### src/rtl/cska_mw_seq.sv
// Multi-word sequential adder: one N-bit carry-skip pass per cycle over WORDS words,
// with a valid/ready request side and a held result in DONE.

module cska_top #(
  parameter int N          = 4,
  parameter int BLOCK_SIZE = 2
) (
  input  logic [N-1:0] A,
  input  logic [N-1:0] B,
  input  logic         Cin,
  output logic [N-1:0] Sum,
  output logic         Cout
);

  localparam int NBLK  = (N + BLOCK_SIZE - 1) / BLOCK_SIZE;
  localparam int W_PAD = NBLK * BLOCK_SIZE;

  logic [W_PAD-1:0] a_pad;
  logic [W_PAD-1:0] b_pad;
  logic [W_PAD-1:0] sum_pad;
  logic             c;
  logic             blk_cin;
  logic             blk_p;
  logic             p;
  logic             g;

  // Padding bits propagate (p=1, g=0) so a partial last block passes its carry through.
  always_comb begin
    a_pad          = '1;
    a_pad[N-1:0]   = A;
    b_pad          = '0;
    b_pad[N-1:0]   = B;
    sum_pad        = '0;
    c              = Cin;
    blk_cin        = 1'b0;
    blk_p          = 1'b0;
    p              = 1'b0;
    g              = 1'b0;
    for (int k = 0; k < NBLK; k++) begin
      blk_cin = c;
      blk_p   = 1'b1;
      for (int j = 0; j < BLOCK_SIZE; j++) begin
        p                         = a_pad[k*BLOCK_SIZE+j] ^ b_pad[k*BLOCK_SIZE+j];
        g                         = a_pad[k*BLOCK_SIZE+j] & b_pad[k*BLOCK_SIZE+j];
        sum_pad[k*BLOCK_SIZE+j]   = p ^ c;
        c                         = g | (p & c);
        blk_p                     = blk_p & p;
      end
      c = blk_p ? blk_cin : c;
    end
    Sum  = sum_pad[N-1:0];
    Cout = c;
  end

endmodule

module cska_mw_seq #(
  parameter int N          = 4,
  parameter int BLOCK_SIZE = 2,
  parameter int WORDS      = 4
) (
  input  logic               clk,
  input  logic               rst,
  input  logic               in_valid,
  output logic               in_ready,
  input  logic [N*WORDS-1:0] A,
  input  logic [N*WORDS-1:0] B,
  input  logic               Cin,
  output logic               out_valid,
  input  logic               out_ready,
  output logic [N*WORDS-1:0] Sum,
  output logic               Cout,
  output logic               busy
);

  localparam int W     = N * WORDS;
  localparam int IDX_W = (WORDS > 1) ? $clog2(WORDS) : 1;

  typedef enum logic [1:0] {IDLE, RUN, DONE} state_t;

  state_t             state_q, state_d;
  logic [W-1:0]       a_q, a_d;
  logic [W-1:0]       b_q, b_d;
  logic [W-1:0]       sum_q, sum_d;
  logic               carry_q, carry_d;
  logic               cout_q, cout_d;
  logic [IDX_W-1:0]   idx_q, idx_d;

  logic [N-1:0]       add_a;
  logic [N-1:0]       add_b;
  logic [N-1:0]       add_sum;
  logic               add_cout;
  int                 idx_i;
  logic               accept;
  logic               last_pass;

  assign idx_i     = int'(idx_q);
  assign add_a     = a_q[idx_i*N +: N];
  assign add_b     = b_q[idx_i*N +: N];
  assign accept    = in_valid && in_ready;
  assign last_pass = (idx_q == IDX_W'(WORDS - 1));

  cska_top #(
    .N          (N),
    .BLOCK_SIZE (BLOCK_SIZE)
  ) u_adder (
    .A    (add_a),
    .B    (add_b),
    .Cin  (carry_q),
    .Sum  (add_sum),
    .Cout (add_cout)
  );

  always_comb begin
    state_d = state_q;
    a_d     = a_q;
    b_d     = b_q;
    sum_d   = sum_q;
    carry_d = carry_q;
    cout_d  = cout_q;
    idx_d   = idx_q;
    unique case (state_q)
      IDLE: begin
        if (accept) begin
          a_d     = A;
          b_d     = B;
          carry_d = Cin;
          idx_d   = '0;
          state_d = RUN;
        end
      end
      RUN: begin
        sum_d[idx_i*N +: N] = add_sum;
        carry_d             = add_cout;
        if (last_pass) begin
          cout_d  = add_cout;
          idx_d   = '0;
          state_d = DONE;
        end else begin
          idx_d = idx_q + 1'b1;
        end
      end
      DONE: begin
        if (out_ready) begin
          state_d = IDLE;
        end
      end
      default: state_d = IDLE;
    endcase
  end

  always_ff @(posedge clk or posedge rst) begin
    if (rst) begin
      state_q <= IDLE;
      sum_q   <= '0;
      carry_q <= 1'b0;
      cout_q  <= 1'b0;
      idx_q   <= '0;
    end else begin
      state_q <= state_d;
      sum_q   <= sum_d;
      carry_q <= carry_d;
      cout_q  <= cout_d;
      idx_q   <= idx_d;
    end
  end

  // Operand holding registers carry data only; they are always reloaded before use.
  always_ff @(posedge clk) begin
    a_q <= a_d;
    b_q <= b_d;
  end

  assign in_ready  = (state_q == IDLE) && !rst;
  assign busy      = (state_q == RUN);
  assign out_valid = (state_q == DONE);
  assign Sum       = sum_q;
  assign Cout      = cout_q;

endmodule

### config.mk
export PLATFORM = asap7
export DESIGN_NAME = cska_mw_seq
export DESIGN_NICKNAME = d
export VERILOG_FILES = /design/src/rtl/cska_mw_seq.sv
export SDC_FILE = /design/constraint.sdc
export NUM_CORES = 1
export LEC_CHECK = 0
export ABC_CLOCK_PERIOD_IN_PS = 505
export CORE_MARGIN = 1.5
export CORE_UTILIZATION = 40
export CORNER = BC
export DETAILED_ROUTE_END_ITERATION = 8
export DONT_BUFFER_PORTS = 1
export HOLD_SLACK_MARGIN = 12.0
export PLACE_DENSITY_LB_ADDON = 0.1
export SLEW_MARGIN = 20
export SYNTH_ARGS = -nofsm -noshare
export SYNTH_HDL_FRONTEND = slang
export SYNTH_SLANG_ARGS = --single-unit
### constraint.sdc
# times in ps, capacitances in fF
create_clock -name clk -period 505 [get_ports clk]
set_input_delay 0 -clock clk [delete_from_list [all_inputs] [get_ports clk]]
set_output_delay 0 -clock clk [all_outputs]
set_load 3 [all_outputs]
### asap7_excerpts/config.mk
# From asap7/config.mk (excerpt)
# The design's config.mk overrides what is set with ?=.
export DONT_USE_CELLS          = *x1p*_ASAP7* *xp*_ASAP7*
export DONT_USE_CELLS          += SDF* ICG*
export IO_PLACER_H             ?= M4
export IO_PLACER_V             ?= M5
export MIN_ROUTING_LAYER       ?= M2
export MIN_CLK_ROUTING_LAYER   ?= M4
export MAX_ROUTING_LAYER       ?= M7
### asap7_excerpts/tech.lef
# From asap7/lef/asap7_tech_1x_201209.lef (excerpt)
LAYER M2
  TYPE ROUTING ;
  DIRECTION HORIZONTAL ;
  WIDTH 0.018 ;
  PITCH 0.045 0.036 ;
END M2
LAYER M3
  TYPE ROUTING ;
  DIRECTION VERTICAL ;
  PITCH 0.036 ;
  WIDTH 0.018 ;
END M3
LAYER M4
  TYPE ROUTING ;
  DIRECTION HORIZONTAL ;
  PITCH 0.048 ;
  WIDTH 0.024 ;
END M4
LAYER M5
  TYPE ROUTING ;
  DIRECTION VERTICAL ;
  PITCH 0.048 ;
  WIDTH 0.024 ;
END M5
LAYER M6
  TYPE ROUTING ;
  DIRECTION HORIZONTAL ;
  PITCH 0.064 ;
  WIDTH 0.032 ;
END M6
LAYER M7
  TYPE ROUTING ;
  DIRECTION VERTICAL ;
  PITCH 0.064 ;
  WIDTH 0.032 ;
  TYPE ROUTING ;
  DIRECTION VERTICAL ;
END M7
# From asap7/lef/asap7sc7p5t_28_R_1x_220121a.lef (excerpt)
SITE asap7sc7p5t
  CLASS CORE ;
  SIZE 0.054 BY 0.270 ;
END asap7sc7p5t
### asap7_excerpts/setRC.tcl
# From asap7/setRC.tcl (excerpt)
# Resistance in kohm and capacitance in fF, per um of wire. Final timing uses extracted values instead.
set_layer_rc -layer M2 -resistance 4.62311E-02 -capacitance 1.84542E-01
set_layer_rc -layer M3 -resistance 3.63251E-02 -capacitance 1.53955E-01
set_layer_rc -layer M4 -resistance 2.03083E-02 -capacitance 1.89434E-01
set_layer_rc -layer M5 -resistance 1.93005E-02 -capacitance 1.71593E-01
set_layer_rc -layer M6 -resistance 1.18619E-02 -capacitance 1.76146E-01
set_layer_rc -layer M7 -resistance 1.25311E-02 -capacitance 1.47030E-01
set_wire_rc -signal -resistance 3.23151E-02 -capacitance 1.73323E-01
set_wire_rc -clock -resistance 5.13971E-02 -capacitance 1.44549E-01
### asap7_excerpts/cells.lib
/* Parts of the Liberty data used for synthesis and timing (excerpt, values as in the source). It
   holds, for a selection of cell families, the type with the most instances after synthesis (run
   1). It also covers part of the worst setup path after layout (run 1). Some of that path's arcs
   have their delay table, in full. Of an arc's conditions, only those that set its delay on the
   path are kept. The other tables are samples, cut to their first index points. All files have the
   units and conditions of the first. Everything else is left out. */
/* asap7/lib/NLDM/asap7sc7p5t_AO_RVT_FF_nldm_211120.lib.gz */
library (asap7sc7p5t_AO_RVT_FF_nldm_211120) {
  delay_model : table_lookup;
  capacitive_load_unit (1,ff);
  leakage_power_unit : "1pW";
  time_unit : "1ps";
  voltage_unit : "1V";
  nom_temperature : 0;
  nom_voltage : 0.77;
  operating_conditions (PVT_0P77V_0C) {
    process : 1;
    temperature : 0;
    voltage : 0.77;
  }
  lu_table_template (delay_template_7x7_x1) {
    variable_1 : input_net_transition;
    variable_2 : total_output_net_capacitance;
  }
  cell (AO21x1_ASAP7_75t_R) {
    area : 0.08748;
    leakage_power () {
      value : 82.0151;
    }
    pin (Y) {
      direction : output;
      function : "(A1 * A2) + (B)";
    }
    pin (A1) {
      direction : input;
      capacitance : 0.620008;
      rise_capacitance : 0.620008;
      fall_capacitance : 0.611597;
    }
    pin (A2) {
      direction : input;
      capacitance : 0.634173;
      rise_capacitance : 0.634173;
      fall_capacitance : 0.634001;
    }
    pin (B) {
      direction : input;
      capacitance : 0.634463;
      rise_capacitance : 0.626818;
      fall_capacitance : 0.634463;
    }
  }
  cell (AOI21x1_ASAP7_75t_R) {
    area : 0.11664;
    pin (Y) {
      direction : output;
      function : "(!A1 * !B) + (!A2 * !B)";
      timing () {
        related_pin : "B";
        timing_sense : negative_unate;
        timing_type : combinational;
        when : "(A1 * !A2)";
        cell_rise (delay_template_7x7_x1) {
          index_1 ("5, 10, 20, 40, 80, 160, 320");
          index_2 ("0.36, 0.72, 1.44, 2.88, 5.76, 11.52, 23.04");
          values ( \
            "6.58224, 7.57425, 9.47029, 13.229, 20.5693, 35.1955, 64.3612", \
            "8.05003, 9.04459, 10.9626, 14.6989, 22.0752, 36.696, 65.8836", \
            "10.1169, 11.4443, 13.8547, 17.8818, 25.2913, 39.8242, 68.9943", \
            "12.9424, 14.6526, 17.8209, 23.0963, 31.6689, 46.3363, 75.462", \
            "16.785, 19.029, 23.0274, 29.9133, 41.2563, 59.0409, 88.1461", \
            "22.3696, 25.2988, 30.3598, 39.3327, 54.1722, 77.5126, 113.554", \
            "30.5717, 34.2711, 40.972, 52.4448, 71.599, 102.22, 149.492" \
          );
        }
      }
    }
    pin (A1) {
      direction : input;
      capacitance : 1.23979;
      rise_capacitance : 1.22328;
      fall_capacitance : 1.23979;
    }
    pin (A2) {
      direction : input;
      capacitance : 1.08977;
      rise_capacitance : 1.08884;
      fall_capacitance : 1.08977;
    }
    pin (B) {
      direction : input;
      capacitance : 1.24162;
      rise_capacitance : 1.24162;
      fall_capacitance : 1.23913;
    }
  }
}
/* asap7/lib/NLDM/asap7sc7p5t_INVBUF_RVT_FF_nldm_220122.lib.gz */
library (asap7sc7p5t_INVBUF_RVT_FF_nldm_211120) {
  cell (BUFx2_ASAP7_75t_R) {
    area : 0.0729;
    leakage_power () {
      value : 86.9786;
    }
    pin (Y) {
      direction : output;
      function : "A";
    }
    pin (A) {
      direction : input;
      capacitance : 0.577042;
      rise_capacitance : 0.577042;
      fall_capacitance : 0.576706;
    }
  }
  cell (INVx1_ASAP7_75t_R) {
    area : 0.04374;
    leakage_power () {
      value : 32.6162;
    }
    pin (Y) {
      direction : output;
      function : "!A";
    }
    pin (A) {
      direction : input;
      capacitance : 0.683716;
      rise_capacitance : 0.683678;
      fall_capacitance : 0.683716;
    }
  }
}
/* asap7/lib/NLDM/asap7sc7p5t_SIMPLE_RVT_FF_nldm_211120.lib.gz */
library (asap7sc7p5t_SIMPLE_RVT_FF_nldm_250407) {
  lu_table_template (delay_template_7x7) {
    variable_1 : input_net_transition;
    variable_2 : total_output_net_capacitance;
  }
  power_lut_template (power_template_7x7) {
    variable_1 : input_transition_time;
    variable_2 : total_output_net_capacitance;
  }
  cell (AND4x1_ASAP7_75t_R) {
    area : 0.10206;
    cell_leakage_power : 60.849;
    leakage_power () {
      value : 60.849;
    }
    pin (Y) {
      direction : output;
      function : "(A * B * C * D)";
      internal_power () {
        related_pin : "D";
        rise_power (power_template_7x7) {
          index_1 ("5, 10");
          index_2 ("0.72, 1.44, 2.88");
          values ( \
            "0.358386, 0.365175, 0.376376", \
            "0.349175, 0.355834, 0.366583" \
          );
        }
      }
    }
    pin (A) {
      direction : input;
      capacitance : 0.65759;
      rise_capacitance : 0.656388;
      fall_capacitance : 0.65759;
    }
    pin (B) {
      direction : input;
      capacitance : 0.613859;
      rise_capacitance : 0.613859;
      fall_capacitance : 0.603316;
    }
    pin (C) {
      direction : input;
      capacitance : 0.612111;
      rise_capacitance : 0.612111;
      fall_capacitance : 0.600632;
    }
    pin (D) {
      direction : input;
      capacitance : 0.630056;
      rise_capacitance : 0.630056;
      fall_capacitance : 0.617848;
    }
  }
  cell (FAx1_ASAP7_75t_R) {
    area : 0.20412;
    pin (CON) {
      direction : output;
      function : "(!A * !B) + (!A * !CI) + (!B * !CI)";
      timing () {
        related_pin : "CI";
        timing_sense : negative_unate;
        timing_type : combinational;
        when : "(!A * B)";
        cell_rise (delay_template_7x7) {
          index_1 ("5, 10, 20, 40, 80, 160, 320");
          index_2 ("0.72, 1.44, 2.88, 5.76, 11.52, 23.04, 46.08");
          values ( \
            "13.4748, 17.357, 24.9282, 39.8634, 69.5852, 128.93, 247.564", \
            "14.9002, 18.8075, 26.4331, 41.4159, 71.1427, 130.533, 249.192", \
            "17.9819, 21.8717, 29.5052, 44.5427, 74.3594, 133.754, 252.422", \
            "23.0376, 27.7676, 35.8551, 50.8996, 80.7694, 140.195, 258.893", \
            "29.8491, 36.0523, 46.5197, 63.7903, 93.7402, 153.196, 271.911", \
            "39.5308, 47.439, 60.9668, 83.2717, 119.301, 179.353, 298.026", \
            "53.6574, 63.7387, 81.1901, 110.409, 157.159, 230.078, 350.627" \
          );
        }
      }
    }
    pin (SN) {
      direction : output;
      function : "(A * B * !CI) + (A * !B * CI) + (!A * B * CI) + (!A * !B * !CI)";
    }
    pin (A) {
      direction : input;
      capacitance : 2.04328;
      rise_capacitance : 2.04328;
      fall_capacitance : 2.0414;
    }
    pin (B) {
      direction : input;
      capacitance : 2.24198;
      rise_capacitance : 2.23871;
      fall_capacitance : 2.24198;
    }
    pin (CI) {
      direction : input;
      capacitance : 1.65129;
      rise_capacitance : 1.64904;
      fall_capacitance : 1.65129;
    }
  }
}
/* asap7/lib/NLDM/asap7sc7p5t_SEQ_RVT_FF_nldm_220123.lib */
library (asap7sc7p5t_SEQ_RVT_FF_nldm_220123) {
  power_lut_template (passive_power_template_7x1) {
    variable_1 : input_transition_time;
  }
  cell (DFFHQNx1_ASAP7_75t_R) {
    area : 0.2916;
    leakage_power () {
      value : 150.698;
    }
    pin (QN) {
      direction : output;
      function : "IQN";
    }
    pin (CLK) {
      direction : input;
      capacitance : 0.52201;
      rise_capacitance : 0.517449;
      fall_capacitance : 0.52201;
      internal_power () {
        when : "(!D * !QN)";
        fall_power (passive_power_template_7x1) {
          index_1 ("5, 10");
          values ( \
            "0.729938, 0.724046" \
          );
        }
      }
    }
    pin (D) {
      direction : input;
      capacitance : 0.62135;
      rise_capacitance : 0.62135;
      fall_capacitance : 0.619256;
    }
    ff (IQN,IQNN) {
      clocked_on : "CLK";
      next_state : "!D";
    }
  }
}
# ---- After elaboration in Yosys (flattened, before gate mapping)
# Index checks and enable logic that the tools add are counted.
dict set report totals {
  inputBits 37
  register_bits 54
  out_inout_bits 20
}
dict set report classes {
  eq_ne 6
  n_shift 4
  reduce_logical 9
  bitwise 22
  n_mux 12
  addsub 2
}
# cell count
set op_table {}
lappend op_table {{4-bit negation with 33-bit output} 1}
lappend op_table {{4-bit by 33-bit variable shift with 16-bit output, first input constant} 1}
lappend op_table {{4-bit by 33-bit indexed part select with 16-bit output} 1}
lappend op_table {{16-bit by 5-bit indexed part select with 4-bit output} 2}
lappend op_table {{16-bit bitwise mux} 1}
lappend op_table {{1-bit AND} 10}
lappend op_table {{2-bit 2-to-1 mux} 5}
lappend op_table {{1-bit bitwise XOR} 8}
lappend op_table {{2-bit case mux with 3 select lines} 1}
lappend op_table {{2-bit AND reduction} 3}
lappend op_table {{2-bit == test, second input constant} 2}
lappend op_table {{2-bit by 1-bit != test with 1-bit output, second input constant} 2}
lappend op_table {{1-bit OR} 4}
lappend op_table {{2-bit case mux with 2 select lines} 1}
lappend op_table {{1-bit 2-to-1 mux} 3}
lappend op_table {{3-bit AND reduction} 1}
lappend op_table {{2-bit by 1-bit adder with 2-bit output, second input constant} 1}
lappend op_table {{2-bit by 1-bit == test with 1-bit output, second input constant} 1}
lappend op_table {{1-bit logical AND} 2}
lappend op_table {{2-bit zero test} 1}
lappend op_table {{2-bit != test, second input constant} 1}
lappend op_table {{1-bit case mux with 2 select lines} 1}
lappend op_table {{2-bit nonzero test} 1}
lappend op_table {{1-bit zero test} 1}

# ---- Logic depth before layout (Yosys ltp)
# Gate-level depths: netlist (run 1).
dict set report depth {
  word_depth 13
  ltp_mapped 13
  mapped_depth_nobuf 11
}

# ---- Hierarchy
# A second synthesis (run 1) with hierarchy kept.
dict set report hier_totals {
  cells_unflattened 313
  hier_area_um2 40.547
}
# mod area_per_inst_um2 seq_area_each_um2 cells_each instances
set by_module_without_submodules {}
lappend by_module_without_submodules {cska_mw_seq 39.147 17.671 301 1}
lappend by_module_without_submodules {cska_top 1.400 0.000 12 1}

# ---- Worst setup path after synthesis (run 1)
# OpenSTA, ideal clock, no wires.
dict set report synth_timing {
  path_kind {register -> register}
  start {reg idx_q[0]}
  end {reg sum_q[11] (netlist: Sum[11])}
  period_less_slack_ps 310.6
  slack_ps 194.4
  required_ps 489.8
  path_stages_with_launch 13
  arrival_ps 295.4
  path_cell_list {DFFASRHQNx1 -> INVx1 -> BUFx2 -> OA211x2 -> NOR2x1 -> FAx1 -> FAx1 -> INVx1 -> FAx1 -> INVx1 -> FAx1 -> AND5x1 -> AOI21x1}
}
dict set report synth_between {
  elab_chain_cells 12
}
# element line_no
set synth_rtl {}
lappend synth_rtl {{start, declared} 87} ;# logic [IDX_W-1:0] idx_q, idx_d;
lappend synth_rtl {{start signal, assigned} 164} ;# idx_q <= idx_d;
lappend synth_rtl {{16-bit by 5-bit indexed part select with 4-bit output, on equally long branches} {98, 99}}
lappend synth_rtl {{1-bit bitwise XOR} 43} ;# p = a_pad[k*BLOCK_SIZE+j] ^ b_pad[k*BLOCK_SIZE+j];
lappend synth_rtl {{1-bit AND} 46} ;# c = g | (p & c);
lappend synth_rtl {{1-bit OR} 46}
lappend synth_rtl {{1-bit AND} 46}
lappend synth_rtl {{1-bit OR} 46}
lappend synth_rtl {{1-bit 2-to-1 mux} 49} ;# c = blk_p ? blk_cin : c;
lappend synth_rtl {{1-bit AND} 46}
lappend synth_rtl {{1-bit OR} 46}
lappend synth_rtl {{1-bit bitwise XOR} 45} ;# sum_pad[k*BLOCK_SIZE+j] = p ^ c;
lappend synth_rtl {{4-bit by 33-bit indexed part select with 16-bit output} 133} ;# sum_d[idx_i*N +: N] = add_sum;
lappend synth_rtl {{16-bit bitwise mux *} 133}
lappend synth_rtl {{end signal, assigned} 161} ;# sum_q <= sum_d;
lappend synth_rtl {{end, declared} 84} ;# logic [W-1:0] sum_q, sum_d;
# Mark *: on every way between the ends. The rest lies on a longest branch, timed or not.
# A chain may end at the register's enable or synchronous reset.

# ---- Final worst setup path (run 1)
# Ends and elaborated chain as after synthesis.

# ---- Use of the excerpt's cells after synthesis (run 1)
# lib_cell count total_area_um2
set synth_cell_usage {}
lappend synth_cell_usage {INVx1 58 2.537}
lappend synth_cell_usage {AND4x1 38 3.878}
lappend synth_cell_usage {DFFHQNx1 32 9.331}
lappend synth_cell_usage {AO21x1 28 2.449}
lappend synth_cell_usage {BUFx2 20 1.458}
lappend synth_cell_usage {AOI21x1 13 1.516}
lappend synth_cell_usage {FAx1 4 0.816}
lappend synth_cell_usage {{types not in the excerpt (19)} 111 17.846}
lappend synth_cell_usage {{all cells} 304 39.833}

# ---- Cell delays on the worst setup path of the routed design (run 1)
# Extracted parasitics: loads include the wires, and delays are computed at the effective capacitance, not at the whole load.
dict set report layout_path_start {
  path_kind {register -> register}
  launch_clock_arrival_ps 44.4
}
# lib_cell arc edges input_wire_delay_ps in_slew_ps load_cap_fF cell_delay_ps
set layout_path_arcs {}
lappend layout_path_arcs {DFFASRHQNx1 {CLK -> QN} {rise -> rise} 0.0 37.0 0.71 44.4}
lappend layout_path_arcs {BUFx3 {A -> Y} {rise -> rise} 0.0 13.0 15.24 26.2}
lappend layout_path_arcs {INVx1 {A -> Y} {rise -> fall} 2.7 36.2 10.99 38.0}
lappend layout_path_arcs {OA211x2 {C -> Y} {fall -> fall} 0.4 61.5 1.14 44.9}
lappend layout_path_arcs {NOR2x1 {A -> Y} {fall -> rise} 0.1 12.0 2.27 12.7}
lappend layout_path_arcs {FAx1 {B -> CON} {rise -> fall} 0.1 17.6 2.11 21.6}
lappend layout_path_arcs {FAx1 {A -> CON} {fall -> rise} 0.1 31.5 0.71 20.0}
lappend layout_path_arcs {INVx1 {A -> Y} {rise -> fall} 0.0 27.5 1.69 12.0}
lappend layout_path_arcs {FAx1 {CI -> CON} {fall -> rise} 0.1 15.0 0.84 17.1}
lappend layout_path_arcs {INVx1 {A -> Y} {rise -> fall} 0.1 26.8 2.15 13.4}
lappend layout_path_arcs {FAx1 {A -> SN} {fall -> fall} 0.1 17.2 3.54 64.7}
lappend layout_path_arcs {AND5x1 {E -> Y} {fall -> fall} 0.2 73.0 1.39 36.5}
lappend layout_path_arcs {AOI21x1 {B -> Y} {fall -> rise} 0.1 11.3 0.69 9.3}
dict set report layout_capture {
  arrival_ps 409.1
  required_ps 535.5
  slack_ps 126.4
}

==> results.sh, run 1 <==
export IMPL_status="finished, final reports clean"
export IMPL_sw_frac_of_total_pct=41.34
export IMPL_gr_usage_all_layers_pct=6.478
export IMPL_grt_start_max_net_pins=38
export IMPL_number_of_synthesis_warnings=1
export IMPL_p_int_mw=0.6146
export IMPL_total_switching_power_mw=0.4332
export IMPL_cts_max_path_buffers=2
export IMPL_timing_max_slew_rel_slack_pct=37.85
export IMPL_wl_per_cell_um=1.764
export IMPL_critPathSlowestCell="FAx1_ASAP7_75t_R"
export IMPL_critical_path_most_common_cell="FAx1_ASAP7_75t_R"
export IMPL_clk_latency_ps=44
export IMPL_clock_fmax_mhz=2642
export IMPL_finalWorstPathRequiredPeriod_ps=378.6
export IMPL_detailed_route_via_count=3414
export IMPL_cts_hold_buf=103
export IMPL_clock_sink_count=54
export IMPL_cts_tree="done"
export IMPL_gr_total_overflow=0
export IMPL_power_frac_seq_pct=36.0
export IMPL_cts_buffers_inserted=5
export IMPL_leakagePower_nw=28.08
export IMPL_synth_top_area_share_pct=23.43
export IMPL_m3_routed_wl_um=464
export IMPL_cp_data_arrival_time_ps=409
export IMPL_area_growth_pct=34.77
export IMPL_synth_area_um2=39.83
export IMPL_ys_types=26
export IMPL_synth_top_area_cell="DFFHQNx1_ASAP7_75t_R"
export IMPL_timing_hold_worst_class="input port to flip-flop"
export IMPL_most_common_layout_cells="BUFx2_ASAP7_75t_R (172), INVx1_ASAP7_75t_R (58), AND4x1_ASAP7_75t_R (38)"
export IMPL_wire_length_of_the_first_global_routing_pass_um=1423
export IMPL_synth_compound_area_share_pct=20.20
export IMPL_dr_first_iter_drc_count=77
export IMPL_crit_path_start_kind="flip-flop"
export IMPL_via_count_of_the_first_global_routing_pass=3034
export IMPL_critPathMaxFanout=21
export IMPL_core_area_um2=96.58
export IMPL_clock_slew_seen_by_the_registers_of_the_worst_setup_and_hold_paths_ps=37
export IMPL_postPlaceCellArea_um2=40.75
export IMPL_dr_pass1_iters=4
export IMPL_final_period_util_pct=74.96
export IMPL_drive_above_1_share_pct=45.82
export IMPL_die_area_um2=168.5
export IMPL_route_layer_m2_wl_um=383
export IMPL_relative_contribution_of_combinational_cells_to_total_power_pct=56.0
export IMPL_die_x_um=12.98
export IMPL_critical_path_max_stage_delay_ps=65
export IMPL_syn_instance_count=304
export IMPL_hold_viol_final=0
export IMPL_fin_nets=518
export IMPL_dominant_combinational_cell_family_by_area_after_synthesis="simple AND/OR/NAND/NOR gates"
export IMPL_final_common_cell="BUFx2_ASAP7_75t_R"
export IMPL_ant_nets=0
export IMPL_postSynthRegisterBits=54
export IMPL_port_buffer_count=0
export IMPL_rsz0062_at_grt="false"
export IMPL_finalSetupViolCount=0
export IMPL_critical_path_required_ps=536
export IMPL_skew_ps=4.715
export IMPL_cellPowerDensity_mw_per_mm2=19520
export IMPL_hpwlAfterDp_um=586.3
export IMPL_rows=36
export IMPL_synth_adder_area_share_pct=2.050
export IMPL_finish_instance_area_um2=53.68
export IMPL_synth_seq_area_share_pct=44.36
export IMPL_sort_of_element_at_the_end_of_the_critical_path="flip-flop"
export IMPL_start_util_pct=41.24
export IMPL_maxSlewViolCount=0
export IMPL_vias_per_cell=6.207
export IMPL_fin_tns_setup_ps=0
export IMPL_max_cap_viol_count=0
export IMPL_post_cts_setup_buffers=0
export IMPL_synth_simple_area_share_pct=20.57
export IMPL_crit_chain="BUFx3, INVx1, OA211x2, NOR2x1, FAx1, FAx1, INVx1, FAx1, INVx1, FAx1, AND5x1, AOI21x1"
export IMPL_wl_m4_um=87
export IMPL_syn_mean_instance_area_um2=0.1310
export IMPL_ir_worst_vdd_mv=4.960
export IMPL_gp_routability_congestion=0.5395
export IMPL_nFillCells=501
export IMPL_io_pin_count=57
export IMPL_synth_top_cells_by_area="DFFHQNx1_ASAP7_75t_R (23%), DFFASRHQNx1_ASAP7_75t_R (21%), AND4x1_ASAP7_75t_R (9.7%)"
export IMPL_h_tree_depth=2
export IMPL_yosys_area_share_xor_xnor_pct=0
export IMPL_max_slew_worst_pin_slew_ps=198.9
export IMPL_routed_wirelength_um=970
export IMPL_antenna_diode_count=0
export IMPL_critical_path_class="flip-flop to flip-flop"
export IMPL_power_frac_clock_pct=8.1
export IMPL_cts_resized=0
export IMPL_clock_root_buffer="BUFx2_ASAP7_75t_R"
export IMPL_drc=0
export IMPL_maxUsedRoutingLayer="M5"
export IMPL_die_height_um=12.98
==> flip-flops by register name, summed over array words and instances (netlist names) <==
register and flops:
b_q 16, Cout 1, a_q 16, Sum 16
carry_q 1, idx_q 2, state_q 2
==> area by class of cell <==
cell class,count,area (um2),area share (%)
clock buffer,6,0.5978,1.114
clock inverter,2,0.1604,0.2988
inverter,59,2.610,4.861
multi-input combinational,164,17.06,31.78
sequential,54,17.67,32.92
tap,72,2.100,3.911
tie,22,0.9623,1.793
timing repair buffer,171,12.52,23.33
==> synth_stat cells, drive strengths merged <==
library cell,n
AO21,49
AND3,1
DFFHQN,32
NAND2,11
AOI221,1
BUF,26
DFFASRHQN,22
INV,59
NOR2,9
OA211,10
OR3,1
AO32,1
AND2,4
AND4,38
TIEHI,1
OR4,5
AND5,13
AOI21,13
FA,4
AO221,1
OA21,3
==> path summary, 6_finish.rpt <==
kind | start | to | slack [ps] | cells past startpoint
min in group asynchronous | rst | Sum[12] | 21 | 5
max in group asynchronous | rst | Sum[10] | 427 | 5
worst min-delay path | in_valid | state_q[0] | 12 | 3
worst max-delay path | idx_q[0] | Sum[11] | 126 | 12
worst min register to register | Sum[9] | Sum[9] | 40 | 1
worst max register to register | idx_q[0] | Sum[11] | 126 | 12
==> cell families after synthesis <==
family	count (synthesis)
AND/OR/NAND/NOR	82
AO/OA/AOI/OAI	78
other	1
buffers and inverters	85
adder cells (fa/ha/maj)	4
flip-flops	54
==> through the flow <==
step,hold WS [ps],power [mW],setup slack [ps],util (%),instances
after floorplan,5.458,0.8431,194.4,-,325
after global placement,6.724,0.8752,141.9,42.20,375
after detailed placement,6.715,0.8784,136.9,42.20,375
after CTS,-23.26,1.031,130.2,50.75,486
after global routing,12.27,1.088,111.0,55.59,550
final,12.05,1.048,126.4,55.59,550
==> layer usage <==
metal | vias up | global-route usage, %
M1 | 1362 | -
M2 | 1830 | 14.50
M3 | 190 | 12.74
M4 | 32 | 2.287
M5 | 0 | 2.155
M6 | 0 | 0
M7 | - | 0
==> critical path, delay by kind of cell, from the launching register on <==
family                   cells  cell delay (ps)
adder cells (fa/ha/maj)      4              123
flip-flops                   1               44
AND/OR/NAND/NOR              2               49
buffers and inverters        4               89
AO/OA/AOI/OAI                2               54
==> power by group through the flow <==
stage               combinational (mW)  sequential [mW]  clock, mW
global placement                 0.492            0.384          0
global route                     0.616            0.383     0.0890
detailed placement               0.495            0.384          0
CTS                              0.569            0.377     0.0849
finish                           0.586            0.377     0.0844
floorplan                        0.483            0.360          0
(Power assumes the default switching activity.)
==> run 2, diff against run 1 <==
--- a/config.mk
+++ b/config.mk
@@ -5,7 +5,7 @@
 export SDC_FILE = /design/constraint.sdc
 export NUM_CORES = 1
 export LEC_CHECK = 0
-export ABC_CLOCK_PERIOD_IN_PS = 505
+export ABC_CLOCK_PERIOD_IN_PS = 340
 export CORE_MARGIN = 1.5
 export CORE_UTILIZATION = 40
 export CORNER = BC
==> constraint.sdc (replaced) <==
# times in ps, capacitances in fF
create_clock -name clk -period 340 [get_ports clk]
set_input_delay 0 -clock clk [delete_from_list [all_inputs] [get_ports clk]]
set_output_delay 0 -clock clk [all_outputs]
set_load 3 [all_outputs]
==> run 2 against run 1 <==
Compared with the run above: core utilization is 0.32 points higher; power is 49% higher; global-route usage is 0.18 points lower; flip-flop and latch count stayed put; setup slack worse by 100 ps; final cell count is 0.91% higher; clock skew is 0.46 ps higher; non-clock buffer count is 5 higher.
==> results.sh, run 2 (synthesis results as in run 1) <==
export IMPL_status="finished, final reports clean"
export IMPL_cellPowerDensity_mw_per_mm2=28920
export IMPL_io_pin_count=57
export IMPL_max_cap_viol_count=0
export IMPL_critPathSlowestCell="DFFASRHQNx1_ASAP7_75t_R"
export IMPL_maxSlewViolCount=0
export IMPL_detailed_route_via_count=3301
export IMPL_core_area_um2=96.58
export IMPL_cts_tree="done"
export IMPL_most_common_layout_cells="BUFx2_ASAP7_75t_R (173), INVx1_ASAP7_75t_R (58), AND4x1_ASAP7_75t_R (38)"
export IMPL_fin_nets=523
export IMPL_antenna_diode_count=0
export IMPL_wl_per_cell_um=1.656
export IMPL_routed_wirelength_um=919
export IMPL_final_common_cell="BUFx2_ASAP7_75t_R"
export IMPL_critical_path_required_ps=370
export IMPL_clock_sink_count=54
export IMPL_gr_usage_all_layers_pct=6.301
export IMPL_clock_fmax_mhz=3181
export IMPL_gr_total_overflow=0
export IMPL_gp_routability_congestion=0.5296
export IMPL_clock_slew_seen_by_the_registers_of_the_worst_setup_and_hold_paths_ps=35
export IMPL_crit_path_start_kind="flip-flop"
export IMPL_critical_path_class="flip-flop to flip-flop"
export IMPL_fin_tns_setup_ps=0
export IMPL_critical_path_most_common_cell="FAx1_ASAP7_75t_R"
export IMPL_rows=36
export IMPL_drc=0
export IMPL_clock_root_buffer="BUFx2_ASAP7_75t_R"
export IMPL_critical_path_max_stage_delay_ps=51
export IMPL_hold_viol_final=0
export IMPL_finalSetupViolCount=0
export IMPL_ant_nets=0
export IMPL_start_util_pct=41.24
export IMPL_crit_chain="BUFx6f, NAND2x1, OA211x2, NOR2x1, FAx1, FAx1, INVx1, FAx1, INVx1, FAx1, BUFx3, AND5x1, AOI21x1"
export IMPL_cp_data_arrival_time_ps=345
export IMPL_via_count_of_the_first_global_routing_pass=2994
export IMPL_min_delay_start="A[1]"
export IMPL_worst_hold_slack_ps=13.37
export IMPL_critPathMaxFanout=32
export IMPL_ir_worst_vdd_mv=7.530
export IMPL_cp_startpoint="idx_q[1]"
export IMPL_cts_max_path_buffers=2
export IMPL_leakagePower_nw=28.39
export IMPL_dr_pass1_iters=4
export IMPL_die_area_um2=168.5
export IMPL_rsz0062_at_grt="false"
export IMPL_port_buffer_count=0
export IMPL_skew_ps=5.175
export IMPL_clk_latency_ps=44
export IMPL_wl_m4_um=96
export IMPL_vias_per_cell=5.948
export IMPL_die_x_um=12.98
export IMPL_sort_of_element_at_the_end_of_the_critical_path="flip-flop"
export IMPL_final_period_util_pct=92.45
export IMPL_max_slew_worst_pin_slew_ps=101.2
export IMPL_m3_routed_wl_um=444
export IMPL_die_height_um=12.98
export IMPL_area_growth_pct=35.54
export IMPL_cts_buffers_inserted=5
export IMPL_timing_rr_start="idx_q[1]"
export IMPL_wire_length_of_the_first_global_routing_pass_um=1390
export IMPL_nFillCells=541
export IMPL_timing_max_slew_rel_slack_pct=68.37
export IMPL_h_tree_depth=2
export IMPL_finalWorstPathRequiredPeriod_ps=314.3
export IMPL_dr_first_iter_drc_count=98
export IMPL_grt_start_max_net_pins=36
export IMPL_route_layer_m2_wl_um=351
export IMPL_drive_above_1_share_pct=46.38
export IMPL_timing_hold_worst_class="input port to flip-flop"
export IMPL_hpwlAfterDp_um=577.9
-- run 2: cell types whose count changed in the layout (fill, tap and decap cells not counted) --
| cell | change |
|---|---|
| INVx2_ASAP7_75t_R | +1 |
| INVx4_ASAP7_75t_R | -1 |
| BUFx6f_ASAP7_75t_R | +1 |
| BUFx3_ASAP7_75t_R | +4 |
| BUFx2_ASAP7_75t_R | +1 |
| BUFx12_ASAP7_75t_R | -1 |
-- run 2: per-layer routing --
layer	up-vias	track usage, %	part of all wire, %
M1	1372	-	-
M2	1722	14.39	38
M3	178	12.05	48
M4	29	2.716	10
M5	0	1.739	2.9
M6	0	0	0
M7	-	0	0
-- run 2: what timing repair did --
action	in CTS	in global routing
hold endpoints to repair	56	34
setup buffers	0	1
endpoints found under the setup margin	0	3
gates resized for setup	0	0
hold buffers	102	65
-- run 2: final cells by class --
| class | instances | area, um2 | area share, % |
|---|---|---|---|
| inverter | 59 | 2.610 | 4.834 |
| tie | 22 | 0.9623 | 1.782 |
| timing repair buffer | 176 | 13.02 | 24.12 |
| clock inverter | 2 | 0.1312 | 0.2430 |
| clock buffer | 6 | 0.4374 | 0.8102 |
| sequential | 54 | 17.67 | 32.73 |
| tap | 72 | 2.100 | 3.889 |
| multi-input combinational | 164 | 17.06 | 31.60 |
-- run 2: final timing paths --
kind / end / slack, ps / depth (start not counted)
max in group asynchronous: idx_q[0] / 289 / 5
min reg2reg: Sum[6] / 40 / 1
min: a_q[1] / 13 / 6
min in group asynchronous: Sum[13] / 20 / 5
max: Sum[3] / 26 / 13
max reg2reg: Sum[3] / 26 / 13
-- run 2: power by group --
group          internal, mW  total (mW)  switching [mW]
registers             0.458       0.539          0.0805
clock network        0.0268       0.103          0.0763
logic                 0.434       0.920           0.485
-- run 2: critical path, delay by kind of cell (launching register included) --
family,cells,cell delay [ps]
flip-flops,1,51
AND/OR/NAND/NOR,3,40
AO/OA/AOI/OAI,2,36
buffers and inverters,4,69
adder cells (fa/ha/maj),4,98
-- run 2: stage by stage --
stage / instances / total power [mW] / utilization [%] / setup slack (ps) / instance area (um2)
finish: 555 / 1.561 / 55.90 / 25.66 / 53.99
global route: 555 / 1.624 / 55.90 / 10.37 / 53.99
CTS: 489 / 1.516 / 50.91 / 10.73 / 49.16
detailed placement: 379 / 1.311 / 42.62 / 17.23 / 41.16
global placement: 379 / 1.307 / 42.62 / 21.76 / 41.16
floorplan: 325 / 1.252 / - / 29.39 / 40.75
==> run 3, diff against run 2 <==
--- a/config.mk
+++ b/config.mk
@@ -5,7 +5,9 @@
 export SDC_FILE = /design/constraint.sdc
 export NUM_CORES = 1
 export LEC_CHECK = 0
-export ABC_CLOCK_PERIOD_IN_PS = 340
+export ABC_CLOCK_PERIOD_IN_PS = 390
+export CELL_PAD_IN_SITES_DETAIL_PLACEMENT = 0
+export CELL_PAD_IN_SITES_GLOBAL_PLACEMENT = 1
 export CORE_MARGIN = 1.5
 export CORE_UTILIZATION = 40
 export CORNER = BC
==> constraint.sdc (replaced) <==
# times in ps, capacitances in fF
create_clock -name clk -period 390 [get_ports clk]
set_input_delay 0 -clock clk [delete_from_list [all_inputs] [get_ports clk]]
set_output_delay 0 -clock clk [all_outputs]
set_load 3 [all_outputs]
==> run 3 against run 2 <==
Compared with the run above: combinational power down 15%; critical path type unchanged; clock-buffer cell count up 1; first-iteration DRC count down 6.1%; sequential power down 9.8%; maximum frequency down 9.6%; sequential share of layout area down 0.41 points; critical path depth down 2; clock skew up 1.7 ps; flip-flop and latch count unchanged; final cell count up 0.72%; power down 11%; clock power up 23%.
==> results.sh, run 3 (synthesis results as in run 1) <==
export IMPL_multi_input_logic_area_um2=17.06
export IMPL_m3_routed_wl_um=487
export IMPL_core_area_um2=96.58
export IMPL_via_count_of_the_first_global_routing_pass=2918
export IMPL_detailed_route_via_count=3424
export IMPL_seq_area_um2=17.67
export IMPL_ir_worst_vdd_mv=6.337
export IMPL_clock_sink_count=54
export IMPL_die_height_um=12.98
export IMPL_cellPowerDensity_mw_per_mm2=25460
export IMPL_skew_ps=6.838
export IMPL_critPathMaxFanout=17
export IMPL_clk_latency_ps=46
export IMPL_gr_usage_all_layers_pct=6.355
export IMPL_io_pin_count=57
export IMPL_wl_per_cell_um=1.771
export IMPL_maxSlewViolCount=0
export IMPL_route_layer_m2_wl_um=381
export IMPL_dr_pass1_iters=3
export IMPL_finalSetupViolCount=0
export IMPL_clock_fmax_mhz=2876
export IMPL_cp_startpoint="idx_q[1]"
export IMPL_clock_slew_seen_by_the_registers_of_the_worst_setup_and_hold_paths_ps=37
export IMPL_cts_hold_buf=101
export IMPL_die_x_um=12.98
export IMPL_cts_max_path_buffers=2
export IMPL_antenna_diode_count=0
export IMPL_wl_m4_um=84
export IMPL_ant_nets=0
export IMPL_drive_above_1_share_pct=46.82
export IMPL_clock_root_buffer="BUFx2_ASAP7_75t_R"
export IMPL_crit_reg2reg_capture="Sum[3]"
export IMPL_rows=36
export IMPL_cts_buffers_inserted=5
export IMPL_start_util_pct=41.24
export IMPL_grt_start_max_net_pins=35
export IMPL_hold_viol_final=0
export IMPL_vias_per_cell=6.125
export IMPL_h_tree_depth=2
export IMPL_max_cap_viol_count=0
export IMPL_maxUsedRoutingLayer="M5"
export IMPL_most_common_layout_cells="BUFx2_ASAP7_75t_R (177), INVx1_ASAP7_75t_R (58), AND4x1_ASAP7_75t_R (38)"
export IMPL_die_area_um2=168.5
export IMPL_post_cts_setup_buffers=0
export IMPL_fin_tns_setup_ps=0
export IMPL_rsz0062_at_grt="false"
export IMPL_final_common_cell="BUFx2_ASAP7_75t_R"
export IMPL_sort_of_element_at_the_end_of_the_critical_path="flip-flop"
export IMPL_max_slew_worst_pin_slew_ps=165.0
export IMPL_dr_first_iter_drc_count=92
export IMPL_fin_nets=527
export IMPL_final_period_util_pct=89.15
export IMPL_area_growth_pct=37.26
export IMPL_timing_hold_worst_class="input port to flip-flop"
export IMPL_setup_worst_path_end="Sum[3]"
export IMPL_port_buffer_count=0
export IMPL_report_power_total_mw=1.392
export IMPL_setup_reg_to_reg_worst_slack_ps=42
export IMPL_drc=0
export IMPL_leakagePower_nw=28.97
export IMPL_timing_max_slew_rel_slack_pct=48.43
export IMPL_cts_resized=0
export IMPL_gr_total_overflow=0
export IMPL_nFillCells=522
export IMPL_finalWorstPathRequiredPeriod_ps=347.7
export IMPL_gp_routability_congestion=0.5357
export IMPL_status="finished, final reports clean"
export IMPL_crit_path_start_kind="flip-flop"
export IMPL_hpwlAfterDp_um=601.5
export IMPL_cts_tree="done"
export IMPL_timing_rr_start="idx_q[1]"
export IMPL_critical_path_required_ps=420
export IMPL_cp_data_arrival_time_ps=377
export IMPL_wire_length_of_the_first_global_routing_pass_um=1381
export IMPL_routed_wirelength_um=990
export IMPL_worst_r2r_cell_count=11
export IMPL_post_route_util_pct=56.61
export IMPL_critical_path_class="flip-flop to flip-flop"
==> run 3: worst min path at each step <==
stage               slack (ps)  cells after the start       from    endpoint
global placement             8                      2  out_ready  state_q[1]
finish                      16                      7  out_ready  state_q[1]
CTS                        -20                      2   in_valid     carry_q
floorplan                    5                      2  out_ready  state_q[1]
detailed placement           7                      2  out_ready  state_q[1]
global route                14                      7  out_ready  state_q[1]
==> run 3: power by group <==
| group | internal (mW) | switching, mW |
|---|---|---|
| registers | 0.399 | 0.0870 |
| clock network | 0.0571 | 0.0702 |
| logic | 0.368 | 0.411 |
==> run 3: per-layer routing <==
layer | global-route usage, % | vias to the layer above
M7 | 0 | -
M6 | 0 | 0
M5 | 1.690 | 0
M4 | 2.382 | 35
M3 | 12.18 | 168
M2 | 14.87 | 1841
M1 | - | 1380
==> run 3: critical path: stages, from the launching register on <==
cell                     delay (ps)
DFFASRHQNx1_ASAP7_75t_R          89
BUFx3_ASAP7_75t_R                32
NAND2x1_ASAP7_75t_R               7
OA211x2_ASAP7_75t_R              25
AO21x1_ASAP7_75t_R               19
FAx1_ASAP7_75t_R                 16
INVx1_ASAP7_75t_R                12
FAx1_ASAP7_75t_R                 16
INVx1_ASAP7_75t_R                13
FAx1_ASAP7_75t_R                 57
AND5x1_ASAP7_75t_R               34
AOI21x1_ASAP7_75t_R               9
==> run 3: cell type report <==
| cell class | count | area share [%] |
|---|---|---|
| multi-input cells | 164 | 31.20 |
| clock buffers | 7 | 1.600 |
| tie cells | 22 | 1.760 |
| well taps | 72 | 3.840 |
| flip-flops and latches | 54 | 32.32 |
| inverters | 59 | 4.773 |
| clock inverters | 1 | 0.1600 |
| repair buffers | 180 | 24.35 |
==> run 3: through the flow <==
step	setup WS, ps	instances	cell area (um2)	hold slack [ps]
6_report	42.30	559	54.68	16.22
5_1_grt	33.68	559	54.68	14.15
4_1_cts	43.71	489	49.57	-20.10
3_5_place_dp	51.26	380	41.25	6.930
3_3_place_gp	56.41	380	41.25	7.648
2_1_floorplan	79.39	325	40.75	5.458
